$ cat config.mk
export PLATFORM = asap7
export DESIGN_NAME = uart_boot_loader_flat
export DESIGN_NICKNAME = d
export VERILOG_FILES = /design/src/rtl/uart_boot_loader_if.sv /design/src/rtl/uart_boot_loader.sv /design/src/flat_wrapper.sv
export SDC_FILE = /design/constraint.sdc
export NUM_CORES = 1
export LEC_CHECK = 0
export BUFFER_PORTS_ARGS = -buffer_cell BUFx2_ASAP7_75t_R
export CELL_PAD_IN_SITES_DETAIL_PLACEMENT = 0
export CELL_PAD_IN_SITES_GLOBAL_PLACEMENT = 1
export CORE_ASPECT_RATIO = 2
export CORE_MARGIN = 1
export CORE_UTILIZATION = 31
export CORNER = TC
export DETAILED_ROUTE_END_ITERATION = 8
export PLACE_DENSITY_LB_ADDON = 0.3
export SLEW_MARGIN = 5
export SYNTH_ARGS = -nofsm -noshare
export SYNTH_HDL_FRONTEND = slang
export SYNTH_SLANG_ARGS = --single-unit
$ cat constraint.sdc
# times in ps, capacitances in fF
create_clock -name clk -period 485 [get_ports clk]
set_input_delay 24.25 -clock clk [delete_from_list [all_inputs] [get_ports clk]]
set_output_delay 24.25 -clock clk [all_outputs]
set_load 2 [all_outputs]
$ cat src/rtl/uart_boot_loader_if.sv
// Instruction-memory write port driven by the UART boot loader.
// The loader owns the strobe, address and data; the memory only observes them.
interface uart_boot_loader_if;
    logic        imem_we;
    logic [31:0] imem_waddr;
    logic [31:0] imem_wdata;

    modport master (output imem_we, output imem_waddr, output imem_wdata);
    modport slave  (input  imem_we, input  imem_waddr, input  imem_wdata);
endinterface

$ cat src/rtl/uart_boot_loader.sv
// UART boot loader: receives a little-endian word-count header followed by that many
// 32-bit words over 8N1 serial, writes them to IMEM, then enables the core.
module uart_boot_loader #(
    parameter int CLK_FREQ  = 50_000_000,
    parameter int BAUD      = 115_200,
    parameter int MAX_WORDS = 2048
) (
    input  logic                clk,
    input  logic                reset,
    input  logic                uart_rx,
    uart_boot_loader_if.master  imem,
    output logic                system_ena,
    output logic                load_error,
    output logic [15:0]         words_loaded
);
    localparam int          CLKS_PER_BIT = CLK_FREQ / BAUD;
    localparam logic [15:0] BIT_M1       = 16'(CLKS_PER_BIT - 1);
    localparam logic [15:0] HALF_M1      = 16'(CLKS_PER_BIT / 2 - 1);
    localparam logic [31:0] MAX_W32      = 32'(MAX_WORDS);
    localparam logic [15:0] MAX_W16      = 16'(MAX_WORDS);

    typedef enum logic [1:0] {RX_IDLE, RX_START, RX_DATA, RX_STOP} rx_state_t;
    typedef enum logic [1:0] {HDR, LOAD, DONE, ERR} ld_state_t;

    // Two-flop synchronizer; resets to the idle-high line level.
    logic [1:0] sync_reg;
    genvar gi;
    generate
        for (gi = 0; gi < 2; gi++) begin : g_sync
            always_ff @(posedge clk) begin
                if (reset) sync_reg[gi] <= 1'b1;
                else       sync_reg[gi] <= (gi == 0) ? uart_rx : sync_reg[gi - ((gi == 0) ? 0 : 1)];
            end
        end
    endgenerate

    logic       rx_s;
    assign rx_s = sync_reg[1];

    rx_state_t   rx_state_reg;
    logic [15:0] clk_cnt_reg;
    logic [2:0]  bit_cnt_reg;
    logic [7:0]  rx_shift_reg;
    logic        rx_prev_reg;
    logic        rx_valid_reg;
    logic        frame_err_reg;

    always_ff @(posedge clk) begin
        if (reset) begin
            rx_state_reg  <= RX_IDLE;
            clk_cnt_reg   <= '0;
            bit_cnt_reg   <= '0;
            rx_shift_reg  <= '0;
            rx_prev_reg   <= 1'b1;
            rx_valid_reg  <= 1'b0;
            frame_err_reg <= 1'b0;
        end else begin
            rx_valid_reg  <= 1'b0;
            frame_err_reg <= 1'b0;
            rx_prev_reg   <= rx_s;
            case (rx_state_reg)
                RX_IDLE: begin
                    clk_cnt_reg <= '0;
                    if (rx_prev_reg && !rx_s) rx_state_reg <= RX_START;
                end
                RX_START: begin
                    if (clk_cnt_reg == HALF_M1) begin
                        clk_cnt_reg  <= '0;
                        bit_cnt_reg  <= '0;
                        // A line already back high at mid-start was a glitch.
                        rx_state_reg <= rx_s ? RX_IDLE : RX_DATA;
                    end else begin
                        clk_cnt_reg <= clk_cnt_reg + 16'd1;
                    end
                end
                RX_DATA: begin
                    if (clk_cnt_reg == BIT_M1) begin
                        clk_cnt_reg  <= '0;
                        rx_shift_reg <= {rx_s, rx_shift_reg[7:1]};
                        bit_cnt_reg  <= bit_cnt_reg + 3'd1;
                        if (bit_cnt_reg == 3'd7) rx_state_reg <= RX_STOP;
                    end else begin
                        clk_cnt_reg <= clk_cnt_reg + 16'd1;
                    end
                end
                RX_STOP: begin
                    if (clk_cnt_reg == BIT_M1) begin
                        clk_cnt_reg   <= '0;
                        rx_state_reg  <= RX_IDLE;
                        rx_valid_reg  <= rx_s;
                        frame_err_reg <= !rx_s;
                    end else begin
                        clk_cnt_reg <= clk_cnt_reg + 16'd1;
                    end
                end
                default: rx_state_reg <= RX_IDLE;
            endcase
        end
    end

    ld_state_t   ld_state_reg;
    logic [1:0]  byte_idx_reg;
    logic [31:0] asm_reg;
    logic [31:0] count_reg;
    logic [31:0] word_idx_reg;
    logic        we_reg;
    logic [31:0] waddr_reg;
    logic [31:0] wdata_reg;
    logic        ena_reg;
    logic        err_reg;
    logic [15:0] loaded_reg;
    logic [31:0] asm_next;

    // Bytes arrive LSB first, so each new byte enters at the top.
    assign asm_next = {rx_shift_reg, asm_reg[31:8]};

    always_ff @(posedge clk) begin
        if (reset) begin
            ld_state_reg <= HDR;
            byte_idx_reg <= '0;
            asm_reg      <= '0;
            count_reg    <= '0;
            word_idx_reg <= '0;
            we_reg       <= 1'b0;
            waddr_reg    <= '0;
            wdata_reg    <= '0;
            ena_reg      <= 1'b0;
            err_reg      <= 1'b0;
            loaded_reg   <= '0;
        end else begin
            we_reg <= 1'b0;
            case (ld_state_reg)
                HDR: begin
                    if (frame_err_reg) begin
                        ld_state_reg <= ERR;
                        err_reg      <= 1'b1;
                    end else if (rx_valid_reg) begin
                        asm_reg      <= asm_next;
                        byte_idx_reg <= byte_idx_reg + 2'd1;
                        if (byte_idx_reg == 2'd3) begin
                            count_reg    <= asm_next;
                            word_idx_reg <= '0;
                            if (asm_next == 32'd0) begin
                                ld_state_reg <= DONE;
                                ena_reg      <= 1'b1;
                            end else if (asm_next > MAX_W32) begin
                                ld_state_reg <= ERR;
                                err_reg      <= 1'b1;
                            end else begin
                                ld_state_reg <= LOAD;
                            end
                        end
                    end
                end
                LOAD: begin
                    if (frame_err_reg) begin
                        ld_state_reg <= ERR;
                        err_reg      <= 1'b1;
                    end else if (we_reg && word_idx_reg == count_reg) begin
                        // Enable follows the cycle that carried the last write strobe.
                        ld_state_reg <= DONE;
                        ena_reg      <= 1'b1;
                    end else if (rx_valid_reg) begin
                        asm_reg      <= asm_next;
                        byte_idx_reg <= byte_idx_reg + 2'd1;
                        if (byte_idx_reg == 2'd3) begin
                            we_reg       <= 1'b1;
                            waddr_reg    <= {word_idx_reg[29:0], 2'b00};
                            wdata_reg    <= asm_next;
                            word_idx_reg <= word_idx_reg + 32'd1;
                            if (loaded_reg < MAX_W16) loaded_reg <= loaded_reg + 16'd1;
                        end
                    end
                end
                DONE: ena_reg <= 1'b1;
                ERR: begin
                    err_reg <= 1'b1;
                    ena_reg <= 1'b0;
                end
                default: ld_state_reg <= HDR;
            endcase
        end
    end

    assign imem.imem_we    = we_reg;
    assign imem.imem_waddr = waddr_reg;
    assign imem.imem_wdata = wdata_reg;
    assign system_ena      = ena_reg;
    assign load_error      = err_reg;
    assign words_loaded    = loaded_reg;
endmodule

$ cat src/flat_wrapper.sv
// flat-port wrapper written by rule: the top's interface ports become plain ports
module uart_boot_loader_flat 
#(
    parameter int CLK_FREQ  = 50_000_000,
    parameter int BAUD      = 115_200,
    parameter int MAX_WORDS = 2048
)
  (clk, reset, uart_rx, system_ena, load_error, words_loaded, imem_imem_we, imem_imem_waddr, imem_imem_wdata);
  uart_boot_loader_if imem_i ();
  input  logic clk;
  input  logic reset;
  input  logic uart_rx;
  output logic system_ena;
  output logic load_error;
  output logic [15:0] words_loaded;
  output wire logic [$bits(imem_i.imem_we)-1:0] imem_imem_we;
  output wire logic [$bits(imem_i.imem_waddr)-1:0] imem_imem_waddr;
  output wire logic [$bits(imem_i.imem_wdata)-1:0] imem_imem_wdata;
  assign imem_imem_we = imem_i.imem_we;
  assign imem_imem_waddr = imem_i.imem_waddr;
  assign imem_imem_wdata = imem_i.imem_wdata;
  uart_boot_loader #(.CLK_FREQ(CLK_FREQ), .BAUD(BAUD), .MAX_WORDS(MAX_WORDS)) u_core (.clk(clk), .reset(reset), .uart_rx(uart_rx), .imem(imem_i), .system_ena(system_ena), .load_error(load_error), .words_loaded(words_loaded));
endmodule
==> flow_metrics.py, run 1 <==
metrics = {
    "sta": {
        "fin_crit_sh_pct": 93.5,
        "maxSlewHeadroom_pct": 26.5,
        "setup_repair_after_global_routing_missed_its_margin": "false",
        "min_period_ps": 453,
        "max_slew.worst_pin.slew_ps": 235,
        "finalClockSkew_ps": 8.94,
        "finalHoldViolations": 0,
        "final.setup.tns_ps": 0,
        "layout_setup_ws_ps": 31.7,
        "maxSlewViolCount": 0,
        "finalSetupViolCount": 0,
        "clock.fmax_ghz": 2.21,
    },
    "clocking": {
        "postCtsSetupBuffers": 0,
        "cts_resized": 0,
        "cts_root_buffer_type": "BUFx8",
        "ctsHtreeMaxLevel": 1,
        "insertion_delay_ps": 82,
        "cts_tree": "built",
        "clkSinkCount": 207,
        "ctsHoldBuffers": 4,
        "cts-buffers-inserted": 12,
        "path_clk_slew_ps": 19,
        "cts-root-to-sink-buffers": 3,
    },
    "worst_setup_path": {
        "crit_path_max_fanout": 46,
        "setup.worst_path.start_class": "flip-flop",
        "cp.required_ps": 559,
        "startpoint": "u_core.word_idx_reg[15]",
        "setup.worst_path.end_class": "flip-flop",
        "arr_time_crit_path_ps": 527,
        "timing.rr.start": "u_core.word_idx_reg[15]",
        "timing.setup.critical_path_class": "flip-flop to flip-flop",
    },
    "layout": {
        "nets": 1096,
        "diodes": 0,
        "stdcell_count": 1315,
        "multi_input_logic_area_um2": 62.0,
        "final_cell_mix": "207 x DFFHQNx1, 156 x INVx1, 131 x OA211x2",
        "sequential_cell_area_um2": 60.4,
        "drive_above_1_share_pct": 33.4,
        "n_fill_cell": 2097,
        "mostFrequentLayoutCell": "DFFHQNx1",
        "design_area_um2": 150,
        "synthToLayoutAreaGrowth_pct": 11.8,
    },
    "drt": {
        "m4_wirelength_um": 143,
        "detailedRoute.firstIterationViolations": 300,
        "drt.antenna.violating_nets": 0,
        "remaining_drc_errors": 0,
        "drt-wirelength-per-cell_um": 2.56,
        "dr_total_vias": 9112,
        "wirelength_um": 3370,
        "vias_per_cell": 6.93,
        "wl_m2_um": 1090,
        "drt_first_pass_iters": 4,
        "m3_wirelength_um": 2030,
    },
    "power_and_ir_drop": {
        "static-leakage-power_nw": 156,
        "vdd_ir_drop_max_uv": 2370,
        "cellPowerDensity_nw_per_um2": 6040,
    },
    "placement": {
        "numPlacedInstances": 1291,
        "postPlaceCellArea_um2": 145,
        "hpwl_um": 2560,
        "gpl.final_weighted_congestion": 0.563,
        "number_of_i_o_port_buffers": 83,
        "preCtsSetupSlack_ps": 41.5,
    },
    "global_routing": {
        "global_route_wire_length_before_repair_um": 4920,
        "grt_ovf": 0,
        "grt_overall_usage_pct": 7.54,
        "first_global_vias": 8357,
        "grt_start_max_net_pins": 147,
    },
    "yosys": {
        "synth_warnings": 1,
        "mapped_area_um2": 134,
        "yosys.cell_types.count": 31,
        "postSynthCellCount": 1023,
        "synthArstFlopShare_pct": 0,
        "syn_area_per_cell_um2": 0.131,
        "synth-seq-cells": 207,
        "synth_sequential_area_ratio_pct": 45.0,
        "yosys_most_used_dff": "DFFHQNx1",
    },
    "floorplan": {
        "chipWidth_um": 16.7,
        "placementRows": 108,
        "dieArea_um2": 525,
        "floorplan.core_area_um2": 427,
        "floorplan.initialDensity_pct": 31.4,
        "boundaryPins": 86,
        "floorplan.die.height_um": 31.4,
    },
    "run_status": {
        "run_status": "finished, final reports clean",
    },
    "worst_hold_path": {
        "hold_path.class": "input port to flip-flop",
        "hp-start": "reset",
    },
    "run": {
        "maxCapViolations": 0,
    },
}
[worst max-delay path: stages, from the launching register on]
cell and delay (ps):
DFFHQNx1 75, XNOR2x2 38, AND4x1 30, AND5x1 37, AND5x1 46, NAND2x1 18, BUFx3 43, OA211x2 63
OR3x1 29, OA211x2 35
[synthesized netlist by cell type, types with 9 or more instances]
cell	count	share of area, %
BUFx2	63	3.4
OR3x1	41	2.7
OAI21x1	15	1.3
OR5x1	9	0.78
AO21x1	50	3.3
NOR2x1	21	1.4
INVx1	157	5.1
AND2x2	21	1.4
AOI21x1	26	2.3
DFFHQNx1	207	45
OA211x2	131	11
AND4x1	24	1.8
NAND2x1	112	7.3
OR2x2	16	1.0
AOI22x1	13	1.4
AND3x1	33	2.2
OA21x2	26	2.0
XNOR2x2	26	3.1
[cell type report]
cell class	instances	area share [%]
multi-input cells	594	41.4
flip-flops and latches	207	40.3
repair buffers	119	6.18
inverters	157	4.60
well taps	216	4.20
clock buffers	19	3.10
clock inverters	1	0.214
tie cells	2	0.0584
[per-layer routing]
| layer | GRT usage [%] | part of all wire, % | vias up |
|---|---|---|---|
| M1 | - | - | 3607 |
| M5 | 2.07 | 3.2 | 0 |
| M6 | 0 | 0 | 0 |
| M4 | 1.06 | 4.2 | 82 |
| M7 | 0 | 0 | - |
| M3 | 19.1 | 60 | 327 |
| M2 | 13.4 | 32 | 5096 |
[kinds of logic after synthesis]
group | count (synthesis) | share of synthesized area, %
compound gates | 271 | 22.8
other cells | 1 | 0.0326
flops | 207 | 45.0
xor+xnor | 29 | 3.47
simple gates | 294 | 20.0
buf+inv | 221 | 8.66
[where the power goes]
| group | switching, mW | total, mW | internal, mW |
|---|---|---|---|
| sequential | 0.00123 | 0.507 | 0.505 |
| clock | 0.181 | 0.381 | 0.200 |
| combinational | 0.0120 | 0.0173 | 0.00522 |
| total | 0.194 | 0.905 | 0.711 |
[through the flow]
step / power (mW) / hold WS [ps] / util (%)
2_1_floorplan: 0.541 / 34.4 / -
3_3_place_gp: 0.543 / 46.7 / 33.9
3_5_place_dp: 0.543 / 46.0 / 33.9
4_1_cts: 0.911 / 1.64 / 35.1
5_1_grt: 0.922 / 1.12 / 35.1
6_report: 0.905 / 2.81 / 35.1
[path summary, 6_finish.rpt]
kind / cells past startpoint / end / slack (ps)
hold reg to reg: 1 / u_core.rx_s / 45
hold / removal: 3 / u_core.words_loaded[11] / 3
setup / recovery: 9 / u_core.ld_state_reg[0] / 32
setup reg to reg: 9 / u_core.ld_state_reg[0] / 32
Power figures use the tool's default switching activity.
==> inputs of run 2 (changes only) <==
--- a/config.mk
+++ b/config.mk
@@ -14,6 +14,7 @@
 export CORNER = TC
 export DETAILED_ROUTE_END_ITERATION = 8
 export PLACE_DENSITY_LB_ADDON = 0.3
+export RECOVER_POWER = 100
 export SLEW_MARGIN = 5
 export SYNTH_ARGS = -nofsm -noshare
 export SYNTH_HDL_FRONTEND = slang
==> flow_metrics.py, run 2 (same netlist as run 1, synthesis figures left out) <==
metrics = {
    "worst_setup_path": {
        "crit_path_end": "u_core.ld_state_reg[0]",
        "setup.worst_path.start_class": "flip-flop",
        "slowest_delay_ps": 75,
        "cp.required_ps": 558,
        "arr_time_crit_path_ps": 529,
        "crit_path_max_fanout": 46,
        "startpoint": "u_core.word_idx_reg[15]",
        "r2r_slack_ps": 29,
        "cpMaxStageDelayCell": "DFFHQNx1",
        "timing.setup.critical_path_class": "flip-flop to flip-flop",
        "worstRegToRegCells": 9,
        "crit_chain": "XNOR2x2, AND4x1, AND5x1, AND5x1, NAND2x1, BUFx3, OA211x2, OR3x1, OA211x2",
        "setup.worst_path.end_class": "flip-flop",
        "timing.rr.end": "u_core.ld_state_reg[0]",
        "worst-path-stages": 9,
        "timing.rr.start": "u_core.word_idx_reg[15]",
        "timing.critical_path.buf_inv": 1,
        "path_delay_family": "simple AND/OR/NAND/NOR gates",
    },
    "drt": {
        "m4_wirelength_um": 136,
        "wirelength_um": 3390,
        "m3_wirelength_um": 2050,
        "drt_first_pass_iters": 4,
        "vias_per_cell": 6.96,
        "wl_m2_um": 1100,
        "drt.antenna.violating_nets": 0,
        "remaining_drc_errors": 0,
        "drt-wirelength-per-cell_um": 2.58,
        "detailedRoute.firstIterationViolations": 262,
        "dr_total_vias": 9152,
    },
    "global_routing": {
        "first_global_vias": 8357,
        "grt_ovf": 0,
        "global_route_wire_length_before_repair_um": 4920,
        "grt_overall_usage_pct": 7.54,
        "grt_start_max_net_pins": 147,
    },
    "placement": {
        "number_of_i_o_port_buffers": 83,
        "hpwl_um": 2560,
        "gpl.final_weighted_congestion": 0.563,
        "preCtsSetupSlack_ps": 41.5,
    },
    "sta": {
        "fin_crit_sh_pct": 94.1,
        "setup_repair_after_global_routing_missed_its_margin": "false",
        "finalClockSkew_ps": 8.89,
        "finalHoldViolations": 0,
        "finalSetupViolCount": 0,
        "maxSlewViolCount": 147,
        "layout_setup_ws_ps": 28.7,
        "clock.fmax_ghz": 2.19,
        "final.setup.tns_ps": 0,
        "maxSlewHeadroom_pct": -52.4,
        "min_period_ps": 456,
        "max_slew.worst_pin.slew_ps": 488,
    },
    "clocking": {
        "path_clk_slew_ps": 19,
        "cts_root_buffer_type": "BUFx8",
        "insertion_delay_ps": 82,
        "clkSinkCount": 207,
        "cts_resized": 0,
        "cts-buffers-inserted": 12,
        "cts-root-to-sink-buffers": 3,
        "ctsHtreeMaxLevel": 1,
        "cts_tree": "built",
    },
    "layout": {
        "multi_input_logic_area_um2": 62.0,
        "synthToLayoutAreaGrowth_pct": 11.6,
        "post-route-util_pct": 35.0,
        "diodes": 0,
        "final_cell_mix": "207 x DFFHQNx1, 157 x INVx1, 131 x OA211x2",
        "sequential_cell_area_um2": 60.4,
        "mostFrequentLayoutCell": "DFFHQNx1",
        "n_fill_cell": 2098,
        "drive_above_1_share_pct": 33.3,
        "nets": 1096,
    },
    "power_and_ir_drop": {
        "seq_power_share_pct": 56.0,
        "sw_frac_of_total_pct": 21.4,
        "p_clk_share_pct": 42.1,
        "int_pwr_mw": 0.710,
        "vdd_ir_drop_max_uv": 2370,
        "cellPowerDensity_nw_per_um2": 6050,
        "static-leakage-power_nw": 155,
        "part_of_the_total_power_dissipated_in_combinational_logic_pct": 1.9,
        "p_switching_mw": 0.193,
    },
    "run_status": {
        "run_status": "finished with violations",
        "failed_checks": "slew limit",
    },
    "worst_hold_path": {
        "hold_path.class": "input port to flip-flop",
        "hold_path_depth": 3,
    },
    "floorplan": {
        "dieArea_um2": 525,
        "chipWidth_um": 16.7,
        "boundaryPins": 86,
        "floorplan.die.height_um": 31.4,
        "placementRows": 108,
        "floorplan.initialDensity_pct": 31.4,
        "floorplan.core_area_um2": 427,
    },
    "run": {
        "maxCapViolations": 0,
    },
}
run 2: final cells by class:
type | count | area share [%]
clock buffer | 19 | 3.11
inverter | 157 | 4.59
tap | 216 | 4.21
clock inverter | 1 | 0.214
timing repair buffer | 119 | 6.00
tie | 2 | 0.0585
multi-input combinational | 594 | 41.5
sequential | 207 | 40.4
run 2: metal layers:
| layer | global-route usage [%] | vias to the layer above | share of wire [%] |
|---|---|---|---|
| M1 | - | 3607 | - |
| M6 | 0 | 0 | 0 |
| M4 | 1.06 | 82 | 4.0 |
| M7 | 0 | - | 0 |
| M2 | 13.4 | 5154 | 32 |
| M3 | 19.1 | 309 | 60 |
| M5 | 2.07 | 0 | 3.2 |
run 2: metrics by stage:
stage	std cells	instance area (µm²)	total power, mW	hold slack [ps]
after floorplan	1024	134	0.541	34.4
after global placement	1291	145	0.543	46.7
after detailed placement	1291	145	0.543	46.0
after CTS	1315	150	0.911	1.64
after global routing	1315	150	0.922	-1.03
final	1315	150	0.904	0.896
run 2: what timing repair did:
action                    4_1_cts  5_1_grt
hold buffers                    4        0
hold endpoints to repair       10        0
setup buffers                   0        0
run 2: worst min-delay path by stage:
stage | slack, ps | end | start
6_report | 0.9 | u_core.words_loaded[11] | reset
5_1_grt | -1 | u_core.words_loaded[11] | reset
4_1_cts | 2 | u_core.words_loaded[11] | reset
3_5_place_dp | 46 | u_core.rx_s | u_core.sync_reg[0]
3_3_place_gp | 47 | u_core.rx_s | u_core.sync_reg[0]
2_1_floorplan | 34 | u_core.sync_reg[0] | uart_rx
run 2: power by group through the flow:
stage                     Clock [mW]  Sequential, mW  Combinational, mW
after floorplan                    0           0.526             0.0147
after global placement             0           0.526             0.0168
after detailed placement           0           0.526             0.0169
after CTS                      0.385           0.508             0.0175
after global routing           0.398           0.505             0.0180
final                          0.380           0.507             0.0170
run 2: worst min-delay path, cell delays in order:
cell and delay [ps]:
BUFx2 13, BUFx2 39, OAI21x1 15
==> inputs of run 3 (changes only) <==
--- a/config.mk
+++ b/config.mk
@@ -10,7 +10,7 @@
 export CELL_PAD_IN_SITES_GLOBAL_PLACEMENT = 1
 export CORE_ASPECT_RATIO = 2
 export CORE_MARGIN = 1
-export CORE_UTILIZATION = 31
+export CORE_UTILIZATION = 40
 export CORNER = TC
 export DETAILED_ROUTE_END_ITERATION = 8
 export PLACE_DENSITY_LB_ADDON = 0.3
==> flow_metrics.py, run 3 (same netlist as run 1, synthesis figures left out) <==
metrics = {
    "placement": {
        "hpwl_um": 2420,
        "number_of_i_o_port_buffers": 83,
        "gpl.final_weighted_congestion": 0.560,
    },
    "floorplan": {
        "chipWidth_um": 14.9,
        "floorplan.core_area_um2": 331,
        "boundaryPins": 86,
        "floorplan.initialDensity_pct": 40.5,
        "floorplan.die.height_um": 27.9,
        "placementRows": 95,
        "dieArea_um2": 417,
    },
    "drt": {
        "wirelength_um": 3190,
        "remaining_drc_errors": 0,
        "drt.antenna.violating_nets": 0,
        "m3_wirelength_um": 1860,
        "detailedRoute.firstIterationViolations": 204,
        "m4_wirelength_um": 130,
        "drt_first_pass_iters": 4,
        "vias_per_cell": 7.08,
        "drt-wirelength-per-cell_um": 2.49,
        "dr_total_vias": 9064,
        "wl_m2_um": 1050,
    },
    "layout": {
        "mostFrequentLayoutCell": "DFFHQNx1",
        "drive_above_1_share_pct": 32.8,
        "nets": 1090,
        "final_cell_mix": "207 x DFFHQNx1, 156 x INVx1, 131 x OA211x2",
        "multi_input_logic_area_um2": 62.0,
        "sequential_cell_area_um2": 60.4,
        "diodes": 0,
        "synthToLayoutAreaGrowth_pct": 10.0,
        "n_fill_cell": 1773,
    },
    "worst_setup_path": {
        "worstRegToRegCells": 9,
        "arr_time_crit_path_ps": 529,
        "cpMaxStageDelayCell": "DFFHQNx1",
        "timing.setup.critical_path_class": "flip-flop to flip-flop",
        "crit_path_max_fanout": 47,
        "cp.required_ps": 548,
        "setup.worst_path.start_class": "flip-flop",
        "slowest_delay_ps": 74,
        "setup.worst_path.end_class": "flip-flop",
        "crit_chain": "XNOR2x2, AND4x1, AND5x1, AND5x1, NAND2x1, BUFx3, NAND2x1, BUFx2, OA211x2",
    },
    "global_routing": {
        "grt_ovf": 0,
        "grt_start_max_net_pins": 73,
        "global_route_wire_length_before_repair_um": 4760,
        "grt_overall_usage_pct": 9.13,
        "first_global_vias": 8430,
    },
    "sta": {
        "maxSlewViolCount": 0,
        "finalHoldViolations": 0,
        "finalSetupViolCount": 0,
        "max_slew.worst_pin.slew_ps": 239,
        "maxSlewHeadroom_pct": 25.4,
        "final.setup.tns_ps": 0,
        "min_period_ps": 466,
        "setup_repair_after_global_routing_missed_its_margin": "false",
        "clock.fmax_ghz": 2.15,
        "finalClockSkew_ps": 8.49,
        "hold-worst-slack_ps": 15.1,
        "fin_crit_sh_pct": 96.1,
    },
    "power_and_ir_drop": {
        "vdd_ir_drop_max_uv": 2780,
        "totalPowerFinal_mw": 0.873,
        "cellPowerDensity_nw_per_um2": 5920,
        "static-leakage-power_nw": 153,
    },
    "clocking": {
        "cts_resized": 0,
        "path_clk_slew_ps": 19,
        "ctsHoldBuffers": 5,
        "clkSinkCount": 207,
        "cts_tree": "built",
        "insertion_delay_ps": 82,
        "cts-buffers-inserted": 12,
        "cts-root-to-sink-buffers": 3,
        "postCtsSetupBuffers": 0,
        "ctsHtreeMaxLevel": 1,
        "cts_root_buffer_type": "BUFx8",
    },
    "worst_hold_path": {
        "hold_path.class": "input port to flip-flop",
        "hold_path_depth": 5,
    },
    "run": {
        "maxCapViolations": 0,
    },
    "run_status": {
        "run_status": "finished, final reports clean",
    },
}
==> run 3: cell count changes in the layout (fill, tap and decap cells not counted), sizes merged <==
cell	delta
INV	+2
CKINVDC	-1
BUF	-10
==> run 3: area by class of cell <==
cell class,count,share of cell area [%]
flip-flops and latches,207,40.9
inverters,157,4.68
repair buffers,113,5.73
multi-input cells,594,42.1
well taps,190,3.76
clock inverters,2,0.129
clock buffers,15,2.66
tie cells,2,0.0593
==> run 3: stage by stage <==
step	utilization, %	instance area, µm²	std cells	setup slack, ps
6_report	44.5	147	1280	19.0
5_1_grt	44.5	147	1280	10.3
4_1_cts	44.6	148	1280	47.5
3_5_place_dp	43.3	143	1258	44.7
3_3_place_gp	43.3	143	1258	48.0
2_1_floorplan	-	134	1024	16.3
==> run 3: final timing paths <==
check | from | slack [ps] | endpoint
max | u_core.word_idx_reg[14] | 19 | u_core.imem.imem_wdata[7]
min | reset | 15 | u_core.word_idx_reg[15]
max reg2reg | u_core.word_idx_reg[14] | 19 | u_core.imem.imem_wdata[7]
min reg2reg | u_core.sync_reg[0] | 44 | u_core.rx_s
==> run 3: metal layers <==
layer	global-route usage (%)	up-vias	share of wire (%)
M7	0	-	0
M6	0	0	0
M5	2.98	0	4.7
M4	1.34	93	4.1
M3	22.5	310	58
M2	16.7	5069	33
M1	-	3592	-
==> run 3: where the power goes <==
part / total, mW / switching (mW) / leakage, nW / internal (mW)
Sequential: 0.508 / 0.00179 / 45.3 / 0.506
Combinational: 0.0163 / 0.0115 / 101 / 0.00478
Clock: 0.348 / 0.177 / 6.27 / 0.171
==> run 3: worst max-delay path, delay by kind of cell, from the launching register on <==
kind	cells	cell delay [ps]
buf+inv	2	95
compound gates	1	39
simple gates	5	168
xor+xnor	1	38
flops	1	74
